### src/rtl/aux_row_reader_pkg.sv
// Shared definitions for the aux row reader: FSM state encoding, character
// constants and the nibble-to-ASCII conversion.
// Build option: AUX_ROW_READER_ZERO_BLANK_EN blanks leading zero nibbles.
package aux_row_reader_pkg;

    typedef enum logic [2:0] {
        IDLE,
        FETCH,
        CAPTURE,
        EMIT,
        SEP,
        DONE
    } state_e;

    localparam logic [7:0] ASCII_SPACE   = 8'h20;
    localparam int         CHARS_PER_ROW = 14;

`ifdef AUX_ROW_READER_ZERO_BLANK_EN
    localparam bit ZERO_BLANK_EN = 1'b1;
`else
    localparam bit ZERO_BLANK_EN = 1'b0;
`endif

    // 0-9 -> '0'-'9', 10-15 -> 'A'-'F'
    function automatic logic [7:0] nibble_to_ascii(input logic [3:0] nib);
        if (nib < 4'd10) begin
            return 8'h30 + {4'h0, nib};
        end
        return 8'h37 + {4'h0, nib};
    endfunction

endpackage

### src/rtl/hex_word_serializer.sv
// Serialises one aux word into four hex characters, MSB nibble first, with a
// valid/ready handshake. Reused by the row reader for every word of a row.
// With AUX_ROW_READER_ZERO_BLANK_EN defined, leading zero nibbles are sent as
// spaces while the final nibble is always a digit.
module hex_word_serializer
    import aux_row_reader_pkg::*;
#(
    parameter int DATA_WIDTH = 16
) (
    input  logic                  clock_in,
    input  logic                  reset_n_in,
    input  logic                  clear_in,
    input  logic                  load_in,
    input  logic [DATA_WIDTH-1:0] word_in,
    input  logic                  ready_in,
    output logic [7:0]            char_out,
    output logic                  valid_out,
    output logic                  last_xfer_out
);

    logic [DATA_WIDTH-1:0] word_q;
    logic [1:0]            cnt_q;
    logic                  lead_q;
    logic                  valid_q;
    logic [7:0]            char_q;
    logic [3:0]            load_nib;
    logic [3:0]            next_nib;
    logic                  xfer;

    // word_q is kept pre-shifted so its top nibble is always the next one to send
    assign load_nib = word_in[DATA_WIDTH-1 -: 4];
    assign next_nib = word_q[DATA_WIDTH-1 -: 4];
    assign xfer     = valid_q && ready_in;

    assign char_out      = char_q;
    assign valid_out     = valid_q;
    assign last_xfer_out = xfer && (cnt_q == 2'd3);

    // Character for a nibble, blanking it when still inside a leading-zero run
    function automatic logic [7:0] nib_char(input logic [3:0] nib,
                                            input logic       still_lead,
                                            input logic       is_last);
        if (ZERO_BLANK_EN && still_lead && (nib == 4'h0) && !is_last) begin
            return ASCII_SPACE;
        end
        return nibble_to_ascii(nib);
    endfunction

    // Load a word, then advance one nibble per accepted character
    always_ff @(posedge clock_in or negedge reset_n_in) begin
        if (!reset_n_in) begin
            word_q  <= '0;
            cnt_q   <= 2'd0;
            lead_q  <= 1'b0;
            valid_q <= 1'b0;
            char_q  <= 8'h00;
        end else if (clear_in) begin
            valid_q <= 1'b0;
        end else if (load_in) begin
            word_q  <= word_in << 4;
            cnt_q   <= 2'd0;
            lead_q  <= (load_nib == 4'h0);
            valid_q <= 1'b1;
            char_q  <= nib_char(load_nib, 1'b1, 1'b0);
        end else if (xfer) begin
            if (cnt_q == 2'd3) begin
                valid_q <= 1'b0;
            end else begin
                cnt_q  <= cnt_q + 2'd1;
                word_q <= word_q << 4;
                lead_q <= lead_q && (next_nib == 4'h0);
                char_q <= nib_char(next_nib, lead_q, (cnt_q == 2'd2));
            end
        end
    end

endmodule

### src/rtl/aux_row_reader.sv
// Reads the three aux words of one row (CPU, instruction, data) and streams
// them as "HHHH HHHH HHHH" ASCII characters to a renderer.
// Build option: AUX_ROW_READER_ZERO_BLANK_EN (leading-zero blanking).
module aux_row_reader
    import aux_row_reader_pkg::*;
#(
    parameter int DATA_WIDTH        = 16,
    parameter int AUX_ADDRESS_WIDTH = 5,
    parameter int CPU_ELEMENTS      = 10,
    parameter int MEMORY_ELEMENTS   = 10
) (
    input  logic                         clock_in,
    input  logic                         reset_n_in,
    input  logic                         v_sync_in,
    input  logic                         row_request_in,
    input  logic [3:0]                   row_index_in,
    input  logic [DATA_WIDTH-1:0]        aux_data_in,
    output logic [AUX_ADDRESS_WIDTH-1:0] aux_raddress_out,
    output logic [7:0]                   char_code_out,
    output logic                         char_valid_out,
    input  logic                         char_ready_in,
    output logic                         busy_out,
    output logic                         row_done_out,
    output logic                         row_abort_out
);

    state_e                         state_q;
    logic [3:0]                     row_q;
    logic [1:0]                     word_sel_q;
    logic [3:0]                     xfer_cnt_q;
    logic [AUX_ADDRESS_WIDTH-1:0]   raddr_q;
    logic                           busy_q;
    logic                           done_q;
    logic                           abort_q;
    logic                           sep_valid_q;

    logic [7:0] ser_char;
    logic       ser_valid;
    logic       ser_last_xfer;
    logic       ser_load;
    logic       abort;
    logic       xfer;
    logic       req_ok;

    // Address of word 'sel' (0 CPU, 1 instruction, 2 data) for a given row
    function automatic logic [AUX_ADDRESS_WIDTH-1:0] word_addr(input logic [1:0] sel,
                                                             input logic [3:0] row);
        logic [AUX_ADDRESS_WIDTH-1:0] base;
        case (sel)
            2'd0:    base = '0;
            2'd1:    base = AUX_ADDRESS_WIDTH'(CPU_ELEMENTS);
            default: base = AUX_ADDRESS_WIDTH'(CPU_ELEMENTS + MEMORY_ELEMENTS);
        endcase
        return base + AUX_ADDRESS_WIDTH'(row);
    endfunction

    // The aux writer may run while v_sync is low, so a busy row is abandoned then
    assign abort    = busy_q && !v_sync_in;
    assign xfer     = char_valid_out && char_ready_in;
    assign req_ok   = row_request_in && v_sync_in && (int'(row_index_in) < CPU_ELEMENTS);
    assign ser_load = (state_q == CAPTURE);

    assign aux_raddress_out = raddr_q;
    assign busy_out         = busy_q;
    assign row_done_out     = done_q;
    assign row_abort_out    = abort_q;
    assign char_valid_out   = ser_valid || sep_valid_q;
    assign char_code_out    = sep_valid_q ? ASCII_SPACE : ser_char;

    hex_word_serializer #(
        .DATA_WIDTH(DATA_WIDTH)
    ) u_ser (
        .clock_in     (clock_in),
        .reset_n_in   (reset_n_in),
        .clear_in     (abort),
        .load_in      (ser_load),
        .word_in      (aux_data_in),
        .ready_in     (char_ready_in),
        .char_out     (ser_char),
        .valid_out    (ser_valid),
        .last_xfer_out(ser_last_xfer)
    );

    // Row sequencing: fetch/capture each word, emit its nibbles, then a separator
    always_ff @(posedge clock_in or negedge reset_n_in) begin
        if (!reset_n_in) begin
            state_q     <= IDLE;
            row_q       <= 4'd0;
            word_sel_q  <= 2'd0;
            xfer_cnt_q  <= 4'd0;
            raddr_q     <= '0;
            busy_q      <= 1'b0;
            done_q      <= 1'b0;
            abort_q     <= 1'b0;
            sep_valid_q <= 1'b0;
        end else begin
            done_q  <= 1'b0;
            abort_q <= 1'b0;
            if (abort) begin
                state_q     <= IDLE;
                busy_q      <= 1'b0;
                sep_valid_q <= 1'b0;
                abort_q     <= 1'b1;
            end else begin
                if (xfer) begin
                    xfer_cnt_q <= xfer_cnt_q + 4'd1;
                end
                case (state_q)
                    IDLE: begin
                        if (req_ok) begin
                            row_q      <= row_index_in;
                            word_sel_q <= 2'd0;
                            xfer_cnt_q <= 4'd0;
                            raddr_q    <= word_addr(2'd0, row_index_in);
                            busy_q     <= 1'b1;
                            state_q    <= FETCH;
                        end
                    end
                    FETCH:   state_q <= CAPTURE;
                    CAPTURE: state_q <= EMIT;
                    EMIT: begin
                        if (ser_last_xfer) begin
                            if (xfer_cnt_q == 4'(CHARS_PER_ROW - 1)) begin
                                state_q <= DONE;
                                busy_q  <= 1'b0;
                                done_q  <= 1'b1;
                            end else begin
                                state_q     <= SEP;
                                sep_valid_q <= 1'b1;
                            end
                        end
                    end
                    SEP: begin
                        if (char_ready_in) begin
                            sep_valid_q <= 1'b0;
                            word_sel_q  <= word_sel_q + 2'd1;
                            raddr_q     <= word_addr(word_sel_q + 2'd1, row_q);
                            state_q     <= FETCH;
                        end
                    end
                    DONE:    state_q <= IDLE;
                    default: state_q <= IDLE;
                endcase
            end
        end
    end

endmodule

### config.mk
export PLATFORM = asap7
export DESIGN_NAME = aux_row_reader
export DESIGN_NICKNAME = d
export VERILOG_FILES = /design/src/rtl/aux_row_reader_pkg.sv /design/src/rtl/hex_word_serializer.sv /design/src/rtl/aux_row_reader.sv
export SDC_FILE = /design/constraint.sdc
export NUM_CORES = 1
export LEC_CHECK = 0
export BUFFER_PORTS_ARGS = -buffer_cell BUFx2_ASAP7_75t_R
export CAP_MARGIN = 25
export CELL_PAD_IN_SITES_DETAIL_PLACEMENT = 0
export CELL_PAD_IN_SITES_GLOBAL_PLACEMENT = 1
export CORE_MARGIN = 1
export CORE_UTILIZATION = 49
export CORNER = TC
export DETAILED_ROUTE_END_ITERATION = 7
export GPL_TIMING_DRIVEN = 1
export PLACE_DENSITY = 0.95
export SETUP_SLACK_MARGIN = 15.0
export SLEW_MARGIN = 25
export SYNTH_ARGS = -nofsm -noshare
export SYNTH_HDL_FRONTEND = slang
export SYNTH_SLANG_ARGS = --single-unit
### constraint.sdc
# times in ps, capacitances in fF
create_clock -name clock_in -period 357 [get_ports clock_in]
set_input_delay 35.7 -clock clock_in [delete_from_list [all_inputs] [get_ports clock_in]]
set_output_delay 35.7 -clock clock_in [all_outputs]
set_load 1 [all_outputs]
; After elaboration in Yosys (flattened, before gate mapping)
; Index checks and enable logic that the tools add are counted.
[word_totals]
register_bits = 49
latchBits = 0
ram_bits = 0
romBits = 0
in_bits = 25
output_inout_bits = 17
word_cells = 123
n_memories = 0
[classes]
add_sub_neg = 8
mul = 0
div = 0
magnitude_cmp = 3
n_eq_ne = 15
shift = 0
muxes = 60
bitwise_logic = 1
n_reduce_logical = 23
[ops]
columns = cell, count
row1 = 8-bit two-way mux, 8
row2 = 16-bit two-way mux, 3
row3 = "6-bit by 4-bit adder with 7-bit output, first input constant", 4
row4 = 1-bit two-way mux, 26
row5 = 5-bit two-way mux, 5
row6 = 5-bit case mux with 2 select lines, 2
row7 = "3-bit != test, second input constant", 5
row8 = 3-bit case mux with 5 select lines, 1
row9 = "4-bit less-than comparator, second input constant", 3
row10 = 3-bit two-way mux, 4
row11 = 4-bit two-way mux, 3
row12 = 4-bit AND reduction, 3
row13 = 3-bit nonzero test, 4
row14 = 2-bit two-way mux, 5
row15 = 3-bit AND reduction, 3
row16 = "3-bit by 2-bit == test with 1-bit output, second input constant", 2
row17 = 1-bit logical AND, 6
row18 = "2-bit != test, second input constant", 3
row19 = 5-bit by 4-bit adder with 5-bit output, 1
row20 = "2-bit by 1-bit adder with 2-bit output, second input constant", 2
row21 = "4-bit by 1-bit adder with 4-bit output, second input constant", 1
row22 = "4-bit == test, second input constant", 1
row23 = 1-bit case mux with 2 select lines, 2
row24 = 2-bit case mux with 2 select lines, 1
row25 = other kinds (11), 12

; Depth between registers and ports, before layout
; Gate-level depths: netlist of run 1.
[depth]
ltp_word = 10
ltp_mapped = 5
depth_no_buf = 4

; Hierarchy
; Synthesis of run 1 repeated with hierarchy kept, for this count alone.
[unflattened]
cells_unflattened = 297
area_unflattened_um2 = 40.737
[modules_own_cells]
columns = module, n_inst, cells_each, area_per_inst_um2, seq_area_each_um2
row1 = aux_row_reader, 1, 166, 22.220, 8.340
row2 = hex_word_serializer, 1, 131, 18.517, 7.961

; Worst setup path before layout of run 1
; Ideal clock, no wire load.
[synth_timing]
path_type = reg2reg
start = register state_q[1]
end = register u_ser.char_q[6] (netlist: u_ser.char_out[6])
setup_ps = 24.0
t_arrival_ps = 213.7
required_ps = 333.0
setup_slack_ps = 119.3
path_stages_with_launch = 6
path_buffers = 1
synth_period_minus_slack_ps = 237.7
path_cell_list = DFFASRHQNx1 > INVx1 > AND4x2 > NOR2x2 > BUFx6f > AOI21x1
[synth_between]
elab_chain_cells = 3
[synth_rtl]
columns = element, line_no
row1 = start: declaration, aux_row_reader.sv:27  ; state_e state_q;
row2 = start signal: assignment, aux_row_reader.sv:87  ; state_q <= IDLE;
row3 = start signal: assignment, aux_row_reader.sv:100  ; state_q <= IDLE;
row4 = start signal: assignment, aux_row_reader.sv:116  ; state_q <= FETCH;
row5 = 3-bit by 2-bit == test with 1-bit output *, aux_row_reader.sv:61  ; assign ser_load = (state_q == CAPTURE);
row6 = 2-bit != test (no source line) / 2-bit nonzero test (equally long branches), -
row7 = 3-bit AND reduction (no source line), -
row8 = end signal: assignment, hex_word_serializer.sv:64  ; char_q <= nib_char(load_nib, 1'b1, 1'b0);
row9 = end signal: assignment, hex_word_serializer.sv:72  ; char_q <= nib_char(next_nib, lead_q, (cnt_q == 2'd2));
row10 = end: declaration, hex_word_serializer.sv:25  ; logic [7:0] char_q;
; Mark *: on every way between the ends. The rest lies on a longest branch, timed or not.
; A chain may end at the register's enable or synchronous reset.

; Final worst setup path of run 1
[layout_timing]
start = register state_q[1]
end = register u_ser.word_q[6]
[layout_between]
elab_chain_cells = 3
[layout_rtl]
columns = element, line_no
row1 = 3-bit by 2-bit == test with 1-bit output *, aux_row_reader.sv:61
row2 = 2-bit != test (no source line) / 2-bit nonzero test (equally long branches), -
row3 = 3-bit AND reduction (no source line), -
row4 = end signal: assignment, hex_word_serializer.sv:60  ; word_q <= word_in << 4;
row5 = end signal: assignment, hex_word_serializer.sv:70  ; word_q <= word_q << 4;
row6 = end: declaration, hex_word_serializer.sv:21  ; logic [DATA_WIDTH-1:0] word_q;
; Marks and branches as above.

==> metrics.md, run 1 <==
| Metric | Value |
|---|---|
| Via density | 6.53 |
| Post-route setup TNS | 0 ps |
| Mean Syn Cell Area | between 0.1 and 0.15 sq um |
| Reg-to-reg startpoint | state_q[1] |
| TritonCTS clock tree | done |
| Drt wl/cell | around 1.6 microns |
| Crit Path Category | flip-flop to flip-flop |
| Fmax | approximately 3200 MHz |
| FF-to-FF path depth | 4 |
| Sequential cell area | 16.3 sq um |
| Die width | 10.7 microns |
| Num CTS Buffers | 5 |
| Largest net degree at the start of global routing | 44 |
| Worst EP arrival | 370 ps |
| Clock transition at path regs | 38 ps |
| Post-CTS sizing | 0 |
| Worst slew margin | about 42% |
| CP startpoint kind | flip-flop |
| WL M2 | 255 microns |
| Row cnt | 32 |
| Buf+Inv Stages, Crit Path | 1 |
| Pleak | 28.7 nW |
| CTS Buffer Depth | 2 |
| Multi-input gate area | approximately 18 sq um |
| R2r setup slk | 42 ps |
| Nets | roughly 380 |
| Unrepaired setup endpoints after global routing | false |
| Worst path slowest cell | DFFASRHQNx1 |
| Final setup vio count | 0 |
| Non-filler cells, final | 421 |
| # DRC | 0 |
| Setup Buffers After CTS | 0 |
| CTS Root Buffer Type | BUFx2 |
| Worst hold slack | ~3.8 ps |
| Drt first pass iters | 4 |
| Ys Warns | 1 |
| Share of post-route cells with drive strength above 1 | between 30% and 40% |
| Slew Limit Fails | 0 |
| Total power | 754 uW |
| Total global routing overflow | 0 |
| Starting DRC count in detailed routing | 75 |
| CP top delay family | simple AND/OR/NAND/NOR gates |
| Via count | between 2000 and 3000 |
| Area growth syn-to-layout | 18.1% |
| Total Routing Usage GR | 7.49% |
| Power per Cell Area | 17100 nW/um^2 |
| H-tree Lvls | 2 |
| Core area | 75.1 sq um |
| Post-Syn Instances | around 270 |
| Period Utilization, post-route | 88.1% |
| Synth Cell Area | 37.4 sq um |
| Synth unique cells | 37 |
| Post-synth ARST share | 100% |
| Worst-skew pair later-pin latency | about 54 ps |
| Die Span Y | 10.7 microns |
| Status | finished clean |
| First-pass GRT wire length | 1120 microns |
| Least-Margin Pin Slew | 185 ps |
| Post-synthesis sequential area ratio | between 40 and 50% |
| Crit path largest cell delay | about 86 ps |
| Worst IR drop on VDD | approximately 4 mV |
| Wire length on M3 | approximately 330 microns |
| M4 routed WL | 61 microns |
| Cts hold-fix bufs | 4 |
| Clock Skews | between 5 and 6 ps |
| Hold_sp | row_index_in[1] |
| Setup ws final | approximately 42 ps |
| Max Cap Viol | 0 |
| Dpl hpwl | 520 microns |
| Io pins | 42 |
| Die area | ~120 sq um |
| Crit-path cells | INVx1 > AND4x2 > NOR2x2 > AO32x1 |
| Pre-CTS setup slack | ~47 ps |
| Flops & latches, synth | 43 |
| Buffers on Ports | 40 |
| Filler cell count | 447 |
| WL final | 680 microns |
| Clock sinks | 43 |
| Final GP Congestion | ~0.57 |
| Fin. Hold Viols | 0 |
| # placed instances | 409 |
| Prevailing post-synth register cell | DFFASRHQNx1 |
| RR Endpoint | u_ser.word_q[6] |
| Antenna Cells | 0 |
| Hold path endpoint | row_q[1] |
| CP Capture Type | flip-flop |
| Worst Hold Path Cells | 2 |
| CP required | 413 ps |
| Initial Util | 49.7% |
| Hold WC Path Type | input port to flip-flop |
| Vias in the first global route | 2549 |
| Worst Path Max Fanout | 19 |
| Fin crit period | between 300 and 400 ps |
| DRT antenna net count | 0 |
| Highest Signal Layer | M5 |
==> synthesized netlist by cell type, drive strengths merged, types with 2 or more instances <==
library cell,n,share of area [%]
OR4,3,0.82
NAND2,4,0.94
AND2,17,4.1
OAI21,5,1.6
AND3,15,3.5
BUF,13,3.0
DFFASRHQN,43,44
INV,47,5.6
NOR3,2,1.2
OA31,4,2.3
NOR2,9,2.3
OR3,23,5.4
OA211,5,1.6
XNOR2,6,2.6
AND5,2,0.62
AO221,2,0.82
OA21,16,4.4
OR2,3,0.70
AND4,14,3.9
AOI21,4,1.2
AO32,6,1.9
AO21,23,5.4
OR5,2,0.62
==> area by class of cell <==
class,count,area share [%]
Clock buffer,7,1.68
Timing Repair Buffer,47,7.83
Sequential cell,43,36.9
Tap cell,64,4.23
Inverter,47,4.72
Multi-Input combinational cell,169,40.2
Tie cell,44,4.36
==> worst max-delay path by stage <==
stage / start / to / slack, ps / cells past startpoint
after global routing: state_q[1] / u_ser.word_q[4] / 32 / 4
after floorplan: state_q[1] / u_ser.char_out[6] / 119 / 5
after global placement: state_q[1] / u_ser.word_q[6] / 52 / 4
final: state_q[1] / u_ser.word_q[6] / 42 / 4
after CTS: state_q[1] / u_ser.word_q[6] / 45 / 4
after detailed placement: state_q[1] / u_ser.word_q[6] / 47 / 4
==> cell usage in the layout, fill, tap and decap left out <==
master / synthesis / final
BUFx10: 0 / 1
AND2x4: 1 / 1
AOI22x1: 1 / 1
AND4x1: 13 / 13
INVx1: 45 / 45
AO221x2: 1 / 1
OA221x2: 1 / 1
TIELOx1: 1 / 1
BUFx3: 2 / 2
BUFx8: 0 / 1
AO22x1: 1 / 1
BUFx2: 9 / 50
OAI21x1: 5 / 5
AO32x1: 6 / 6
OA211x2: 5 / 5
NAND2x1: 4 / 4
NOR3x1: 1 / 1
AND5x1: 2 / 2
AND2x2: 16 / 16
AO21x1: 23 / 23
OR3x1: 23 / 23
AND3x1: 15 / 15
XNOR2x2: 6 / 6
NOR2x1: 8 / 8
OR5x1: 2 / 2
INVx2: 2 / 2
OR4x1: 3 / 3
NOR3x2: 1 / 1
TIEHIx1: 1 / 43
OA31x2: 4 / 4
MAJx2: 1 / 1
NOR2x2: 1 / 1
AND4x2: 1 / 1
AOI21x1: 4 / 4
OR2x2: 3 / 3
OA21x2: 16 / 16
DFFASRHQNx1: 43 / 43
AO221x1: 1 / 1
==> registers in the layout (all words and copies together), names as in the netlist <==
signal            flops
u_ser.word_q         12
u_ser.char_out        6
aux_raddress_out      5
row_q                 4
xfer_cnt_q            4
state_q               3
u_ser.cnt_q           2
word_sel_q            2
busy_out              1
row_abort_out         1
row_done_out          1
sep_valid_q           1
u_ser.valid_out       1
==> metal layers <==
layer  GRT usage (%)  vias up
M1                 -     1063
M2              17.5     1471
M3              15.0      184
M4              1.90       32
M5              2.35        0
M6                 0        0
M7                 0        -
==> stage by stage <==
step | instance area [sq um] | util [%]
after floorplan | 39.2 | -
after global placement | 43.0 | 57.3
after detailed placement | 43.0 | 57.3
after CTS | 44.1 | 58.7
after global routing | 44.1 | 58.8
final | 44.1 | 58.8
==> power breakdown <==
| part | switching [mW] | internal, mW | leakage (nW) |
|---|---|---|---|
| Sequential | 0.0504 | 0.223 | 7.44 |
| Clock | 0.0430 | 0.0354 | 0.887 |
| Combinational | 0.184 | 0.219 | 20.4 |
==> kinds of logic (layout without fill, tap and decap cells) <==
logic type               count (synthesis)  in the layout  share of synthesized area (%)
AO/OA/AOI/OAI                           68             68                           20.5
XOR/XNOR                                 6              6                           2.58
adder cells (fa/ha/maj)                  1              1                          0.351
buffers and inverters                   60            101                           8.59
flip-flops                              43             43                           43.6
other                                    2             44                          0.234
AND/OR/NAND/NOR                         94             94                           24.1
Power figures use the tool's default switching activity.
==> run 2: changes to the inputs <==
Clock period 357 ps to 380 ps, I/O delays scaled along.
==> run 2 against run 1 <==
Compared with the run above: non-clock buffer count unchanged; register-to-register slack better by 32 ps; sequential power is 4% lower; critical path depth decreased by 1; core utilization is 0.19 points lower; clock-buffer cell count is 2 lower; via count down 0.80%; fmax is 2.9% higher; clock skew fell by 0.20 ps; critical endpoint unchanged; highest routed layer unchanged.
==> metrics.md, run 2 (synthesis results as in run 1) <==
| Metric | Value |
|---|---|
| Status | finished clean |
| Worst EP arrival | 359 ps (-12 ps) |
| Final GP Congestion | 0.586 (+2.9%) |
| Num CTS Buffers | 5 (unchanged) |
| Total Routing Usage GR | 7.59% (+0.099 points) |
| Reg-to-reg startpoint | state_q[0] |
| Via density | 6.46 (-1.0%) |
| Total power | 697 uW (-7.5%) |
| Pint | 432 uW (-9.5%) |
| Clock network fraction of design power | 8.9% (-1.5 points) |
| Net switching power | 265 uW (-4.1%) |
| CP required | 433 ps (+20 ps) |
| CTS Root Buffer Type | BUFx2 |
| Most common cell after layout, fill and taps aside | BUFx2 |
| Clock transition at path regs | 39 ps (+2 ps) |
| WL M2 | 247 microns (-3.1%) |
| Least-Margin Pin Slew | 193 ps (+8.75 ps) |
| Die width | 10.7 microns (unchanged) |
| Dpl hpwl | 521 microns (+0.23%) |
| Fmax | 3270 MHz (+2.9%) |
| Die area | 115 sq um (unchanged) |
| Nets | 382 (unchanged) |
| First-pass GRT wire length | 1130 microns (+1.3%) |
| Cell area after layout | 44.0 sq um (-0.33%) |
| WL final | 682 microns (+0.29%) |
| H-tree Lvls | 2 (unchanged) |
| Via count | 2728 (-0.80%) |
| Final setup vio count | 0 (unchanged) |
| Buffers on Ports | 40 (unchanged) |
| Worst-skew pair later-pin latency | 56 ps (+2 ps) |
| M4 routed WL | 69 microns (+13%) |
| Largest register FFs | 12 (unchanged) |
| Io pins | 42 (unchanged) |
| Post-route setup TNS | 0 ps (unchanged) |
| Clock Skews | 5.76 ps (-0.198 ps) |
| Core area | 75.1 sq um (unchanged) |
| Slew Limit Fails | 0 (unchanged) |
| Initial Util | 49.7% (unchanged) |
| Largest net degree at the start of global routing | 44 (unchanged) |
| Unrepaired setup endpoints after global routing | false |
| CP top delay family | simple AND/OR/NAND/NOR gates |
| FF-to-FF path depth | 3 (-1) |
| Total global routing overflow | 0 (unchanged) |
| Drt first pass iters | 4 (unchanged) |
| Starting DRC count in detailed routing | 134 (+79%) |
| Pleak | 28.5 nW (-0.81%) |
| Antenna Cells | 0 (unchanged) |
| Hold WC Path Type | input port to flip-flop |
| Fin crit period | 306 ps (-8.95 ps) |
| Most frequent cells in the layout | BUFx2 (50), INVx1 (45), DFFASRHQNx1 (43), TIEHIx1 (43) |
| CTS Buffer Depth | 2 (unchanged) |
| # DRC | 0 (unchanged) |
| DRT antenna net count | 0 (unchanged) |
| M2 Use GR | 17.1% (-0.36 points) |
| Switch share | 38.1% (+1.3 points) |
| Buf+Inv Stages, Crit Path | 0 (-1) |
| Combinational group share of total power | 53.3% (about the same) |
| Hold path endpoint | row_q[1] |
| Fin. Hold Viols | 0 (unchanged) |
| Non-filler cells, final | 422 (+0.24%) |
| RR Endpoint | u_ser.word_q[6] |
| Power per Cell Area | 15800 nW/um^2 (-7.2%) |
| Crit Path Category | flip-flop to flip-flop |
| Worst Hold Path Cells | 2 (unchanged) |
| Hold_sp | row_index_in[1] |
| Post-CTS sizing | 0 (unchanged) |
| Sequential share of power | 37.7% (+1.5 points) |
| # placed instances | 409 (unchanged) |
| Drt wl/cell | 1.62 microns (about the same) |
| Clock sinks | 43 (unchanged) |
| CP Capture Type | flip-flop |
| Crit path largest cell delay | 114 ps (+28 ps) |
| Wire length on M3 | 341 microns (+2.1%) |
| Max Cap Viol | 0 (unchanged) |
| Dpl cell area | 43.0 sq um (unchanged) |
| Most flop-heavy register | u_ser.word_q |
| Most Crowded Layer GR | M2 |
| Worst Path Max Fanout | 19 (unchanged) |
| CP startpoint kind | flip-flop |
| Die Span Y | 10.7 microns (unchanged) |
| Period Utilization, post-route | 80.4% (-7.7 points) |
| Share of post-route cells with drive strength above 1 | 31.8% (+0.19 points) |
| Layout Utilization | 58.6% (-0.19 points) |
| M4 layer usage reported by global route | 2.08% (+0.18 points) |
| Worst path slowest cell | DFFASRHQNx1 |
| M3 Use GR | 15.7% (+0.72 points) |
| R2r setup slk | 74 ps (+32 ps) |
| Worst IR drop on VDD | 4.06 mV (+1.1%) |
| Row cnt | 32 (unchanged) |
| Area growth syn-to-layout | 17.8% |
| Worst slew margin | 39.6% (-2.7 points) |
| Crit-path cells | AND4x2 > NOR2x2 > AO32x1 |
| Vias in the first global route | 2587 (+1.5%) |
| TritonCTS clock tree | done |
run 2: worst max-delay path by stage:
stage	slack, ps	cells after the start	from	to
final	74	3	state_q[0]	u_ser.word_q[6]
after global routing	68	3	state_q[0]	u_ser.word_q[7]
after CTS	81	4	state_q[0]	xfer_cnt_q[1]
after detailed placement	84	4	state_q[0]	xfer_cnt_q[1]
after global placement	88	4	state_q[0]	xfer_cnt_q[3]
after floorplan	142	5	state_q[1]	u_ser.char_out[6]
run 2: metal layers:
layer | up-vias | part of all wire, %
M1 | 1064 | -
M2 | 1479 | 36
M3 | 159 | 50
M4 | 26 | 10
M5 | 0 | 3.5
M6 | 0 | 0
M7 | - | 0
run 2: per-stage QoR:
step	hold slack, ps	worst slack, ps
4_1_cts	0.410	80.9
5_1_grt	0.425	68.2
6_report	2.13	74.4
3_3_place_gp	58.3	88.0
3_5_place_dp	60.1	83.9
2_1_floorplan	16.8	142
run 2: cell type report:
class / instances / area (sq um)
clock buffer: 5 / 0.365
inverter: 47 / 2.08
fill: 431 / 31.1
multi-input combinational: 169 / 17.8
tie: 44 / 1.92
clock inverter: 3 / 0.233
tap: 64 / 1.87
timing repair buffer: 47 / 3.46
sequential: 43 / 16.3
run 2: power by group through the flow:
stage,sequential [mW],clock [mW],combinational [mW]
6_report,0.263,0.0623,0.372
5_1_grt,0.267,0.0662,0.392
4_1_cts,0.263,0.0634,0.372
3_5_place_dp,0.268,0,0.370
3_3_place_gp,0.267,0,0.366
2_1_floorplan,0.257,0,0.329
run 2: worst register-to-register path: cells and delay by family (launching register included):
family,cells,stage delay [ps]
flip-flops,1,114
AND/OR/NAND/NOR,2,139
AO/OA/AOI/OAI,1,51
run 2: timing repair:
action                     CTS  global route
setup endpoints to repair    0             0
setup buffers                0             0
hold buffers                 4             1
hold endpoints to repair     4             1
==> run 3: changes to the inputs <==
Settings changed: CORE_UTILIZATION 49 to 41, PLACE_DENSITY 0.95 to 0.88.
Clock period 380 ps to 240 ps, I/O delays scaled along.
==> run 3 against run 2 <==
Compared with the run above: the flow now finishes with violations (hold timing); fmax grew 30%; via count up 4.2%; setup slack got worse by 69 ps; register-to-register slack worse by 69 ps; critical path depth rose by 2; die area grew 16%; clock skew decreased by 1.5 ps; routed wire length up 6.3%; clock power is 43% higher; sequential cell count stayed put; combinational power rose by 120%; clock-buffer cell count increased by 1; highest routed layer unchanged.
==> metrics.md, run 3 (synthesis results as in run 1) <==
| Metric | Value |
|---|---|
| Fmax | 4270 MHz (+30%) |
| CTS Root Buffer Type | BUFx2 |
| Most frequent cells in the layout | BUFx2 (46), DFFASRHQNx1 (43), TIEHIx1 (43), INVx1 (40), BUFx3 (30) |
| Worst Path Max Fanout | 4 (-15) |
| Failing checks | hold timing |
| Row cnt | 35 (+9.4%) |
| Pleak | 37.3 nW (+31%) |
| Dpl hpwl | 558 microns (+7.0%) |
| Filler cell count | 483 (+12%) |
| Nets | 422 (+10%) |
| CTS Buffer Depth | 2 (unchanged) |
| Antenna Cells | 0 (unchanged) |
| Most common cell after layout, fill and taps aside | BUFx2 |
| Die width | 11.5 microns (+7.6%) |
| Final GP Congestion | 0.552 (-5.7%) |
| Post-route setup TNS | 0 ps (unchanged) |
| H-tree Lvls | 2 (unchanged) |
| First-pass GRT wire length | 1200 microns (+5.9%) |
| Most flop-heavy register | u_ser.word_q |
| Drt wl/cell | 1.56 microns (-3.7%) |
| Power per Cell Area | 26100 nW/um^2 (+65%) |
| DRT antenna net count | 0 (unchanged) |
| Max Cap Viol | 0 (unchanged) |
| Buffers on Ports | 40 (unchanged) |
| CP Capture Type | flip-flop |
| Worst path slowest cell | DFFASRHQNx1 |
| Fin. Hold Viols | 5 (+5) |
| CP top delay family | flip-flops |
| Core area | 89.8 sq um (+20%) |
| Total global routing overflow | 0 (unchanged) |
| Starting DRC count in detailed routing | 62 (-54%) |
| Clock sinks | 43 (unchanged) |
| Area growth syn-to-layout | 32.2% |
| Status | finished, violations left |
| Slew Limit Fails | 0 (unchanged) |
| Drt first pass iters | 2 (-2) |
| Setup ws final | 5.54 ps (-68.9 ps) |
| Clock Skews | 4.28 ps (-1.49 ps) |
| WL final | 725 microns (+6.3%) |
| TritonCTS clock tree | done |
| Share of post-route cells with drive strength above 1 | 41.4% (+9.6 points) |
| Clock transition at path regs | 36 ps (-3 ps) |
| # DRC | 0 (unchanged) |
| Initial Util | 41.6% (-8.1 points) |
| Via density | 6.10 (-5.7%) |
| Worst EP arrival | 276 ps (-82 ps) |
| Period Utilization, post-route | 97.7% (+17 points) |
| Crit-path cells | OAI21x1 > BUFx3 > OR4x1 > XNOR2x2 > AND2x2 |
| Total Routing Usage GR | 6.76% (-0.82 points) |
| Vias in the first global route | 2669 (+3.2%) |
| Die Span Y | 11.5 microns (+7.6%) |
| R2r setup slk | 6 ps (-69 ps) |
| Unrepaired setup endpoints after global routing | true |
| Worst IR drop on VDD | 7.87 mV (+94%) |
| Worst hold slack | -8.86 ps (-11.0 ps) |
| Dpl cell area | 45.5 sq um (+5.8%) |
| Num CTS Buffers | 5 (unchanged) |
| Die area | 133 sq um (+16%) |
| Largest register FFs | 12 (unchanged) |
| Worst-skew pair later-pin latency | 53 ps (-3 ps) |
| Final setup vio count | 0 (unchanged) |
| Via count | 2842 (+4.2%) |
| Worst slew margin | 33.6% (-6.0 points) |
| CP required | 282 ps (-151 ps) |
| Pre-CTS setup slack | 2.77 ps (-81.1 ps) |
| CP startpoint kind | flip-flop |
| Cell area after layout | 49.4 sq um (+12%) |
| Crit path largest cell delay | 74 ps (-40 ps) |
| Io pins | 42 (unchanged) |
| Hold WC Path Type | input port to asynchronous set/reset pin |
| Crit Path Category | flip-flop to flip-flop |
| Fin crit period | 234 ps (-71.1 ps) |
| Least-Margin Pin Slew | 212 ps (+19.2 ps) |
| Largest net degree at the start of global routing | 44 (unchanged) |
| Buf+Inv Stages, Crit Path | 1 (+1) |
## run 3: worst paths after layout
path / from / end / cells past startpoint
worst max-delay path: busy_out / xfer_cnt_q[2] / 5
worst min-delay path: reset_n_in / u_ser.char_out[3] / 1
worst max register to register: busy_out / xfer_cnt_q[2] / 5
worst min register to register: aux_raddress_out[0] / aux_raddress_out[0] / 1
max in group asynchronous: reset_n_in / row_q[3] / 1
min in group clock_in: aux_data_in[3] / u_ser.word_q[7] / 3
## run 3: power by group
| group | total (mW) | leakage, nW | switching (mW) | internal [mW] |
|---|---|---|---|---|
| Combinational | 0.806 | 29.5 | 0.331 | 0.476 |
| Clock | 0.0888 | 0.409 | 0.0633 | 0.0256 |
| Sequential | 0.393 | 7.44 | 0.0619 | 0.331 |
| Total | 1.29 | 37.3 | 0.456 | 0.833 |
## run 3: per-layer routing
layer  share of wire, %  global-route usage (%)  routed length, microns
M4                  7.0                    1.46                      51
M2                   39                    15.5                     282
M3                   50                    13.7                     359
M7                    0                       0                       0
M5                  4.4                    2.31                      32
M6                    0                       0                       0
## run 3: final cells by class
cell class / count / area [sq um] / area share, %
repair buffers: 87 / 7.99 / 16.2
clock buffers: 6 / 0.437 / 0.886
well taps: 70 / 2.04 / 4.13
multi-input cells: 169 / 18.4 / 37.4
flip-flops and latches: 43 / 16.3 / 33.0
tie cells: 44 / 1.92 / 3.90
inverters: 47 / 2.23 / 4.52
## run 3: timing repair
item | in CTS | in global routing
gates cloned | 1 | 0
setup endpoints to repair | 35 | 38
hold buffers | 6 | 2
setup buffers | 11 | 1
gates resized for setup | 18 | 28
pin swaps | 12 | 10
endpoints found under the hold margin | 6 | 2
## run 3: stage by stage
step	utilization [%]	instances	power, mW
floorplan	-	316	0.928
global placement	50.7	439	1.08
detailed placement	50.7	439	1.09
CTS	53.5	463	1.22
global route	55.0	466	1.34
finish	55.0	466	1.29
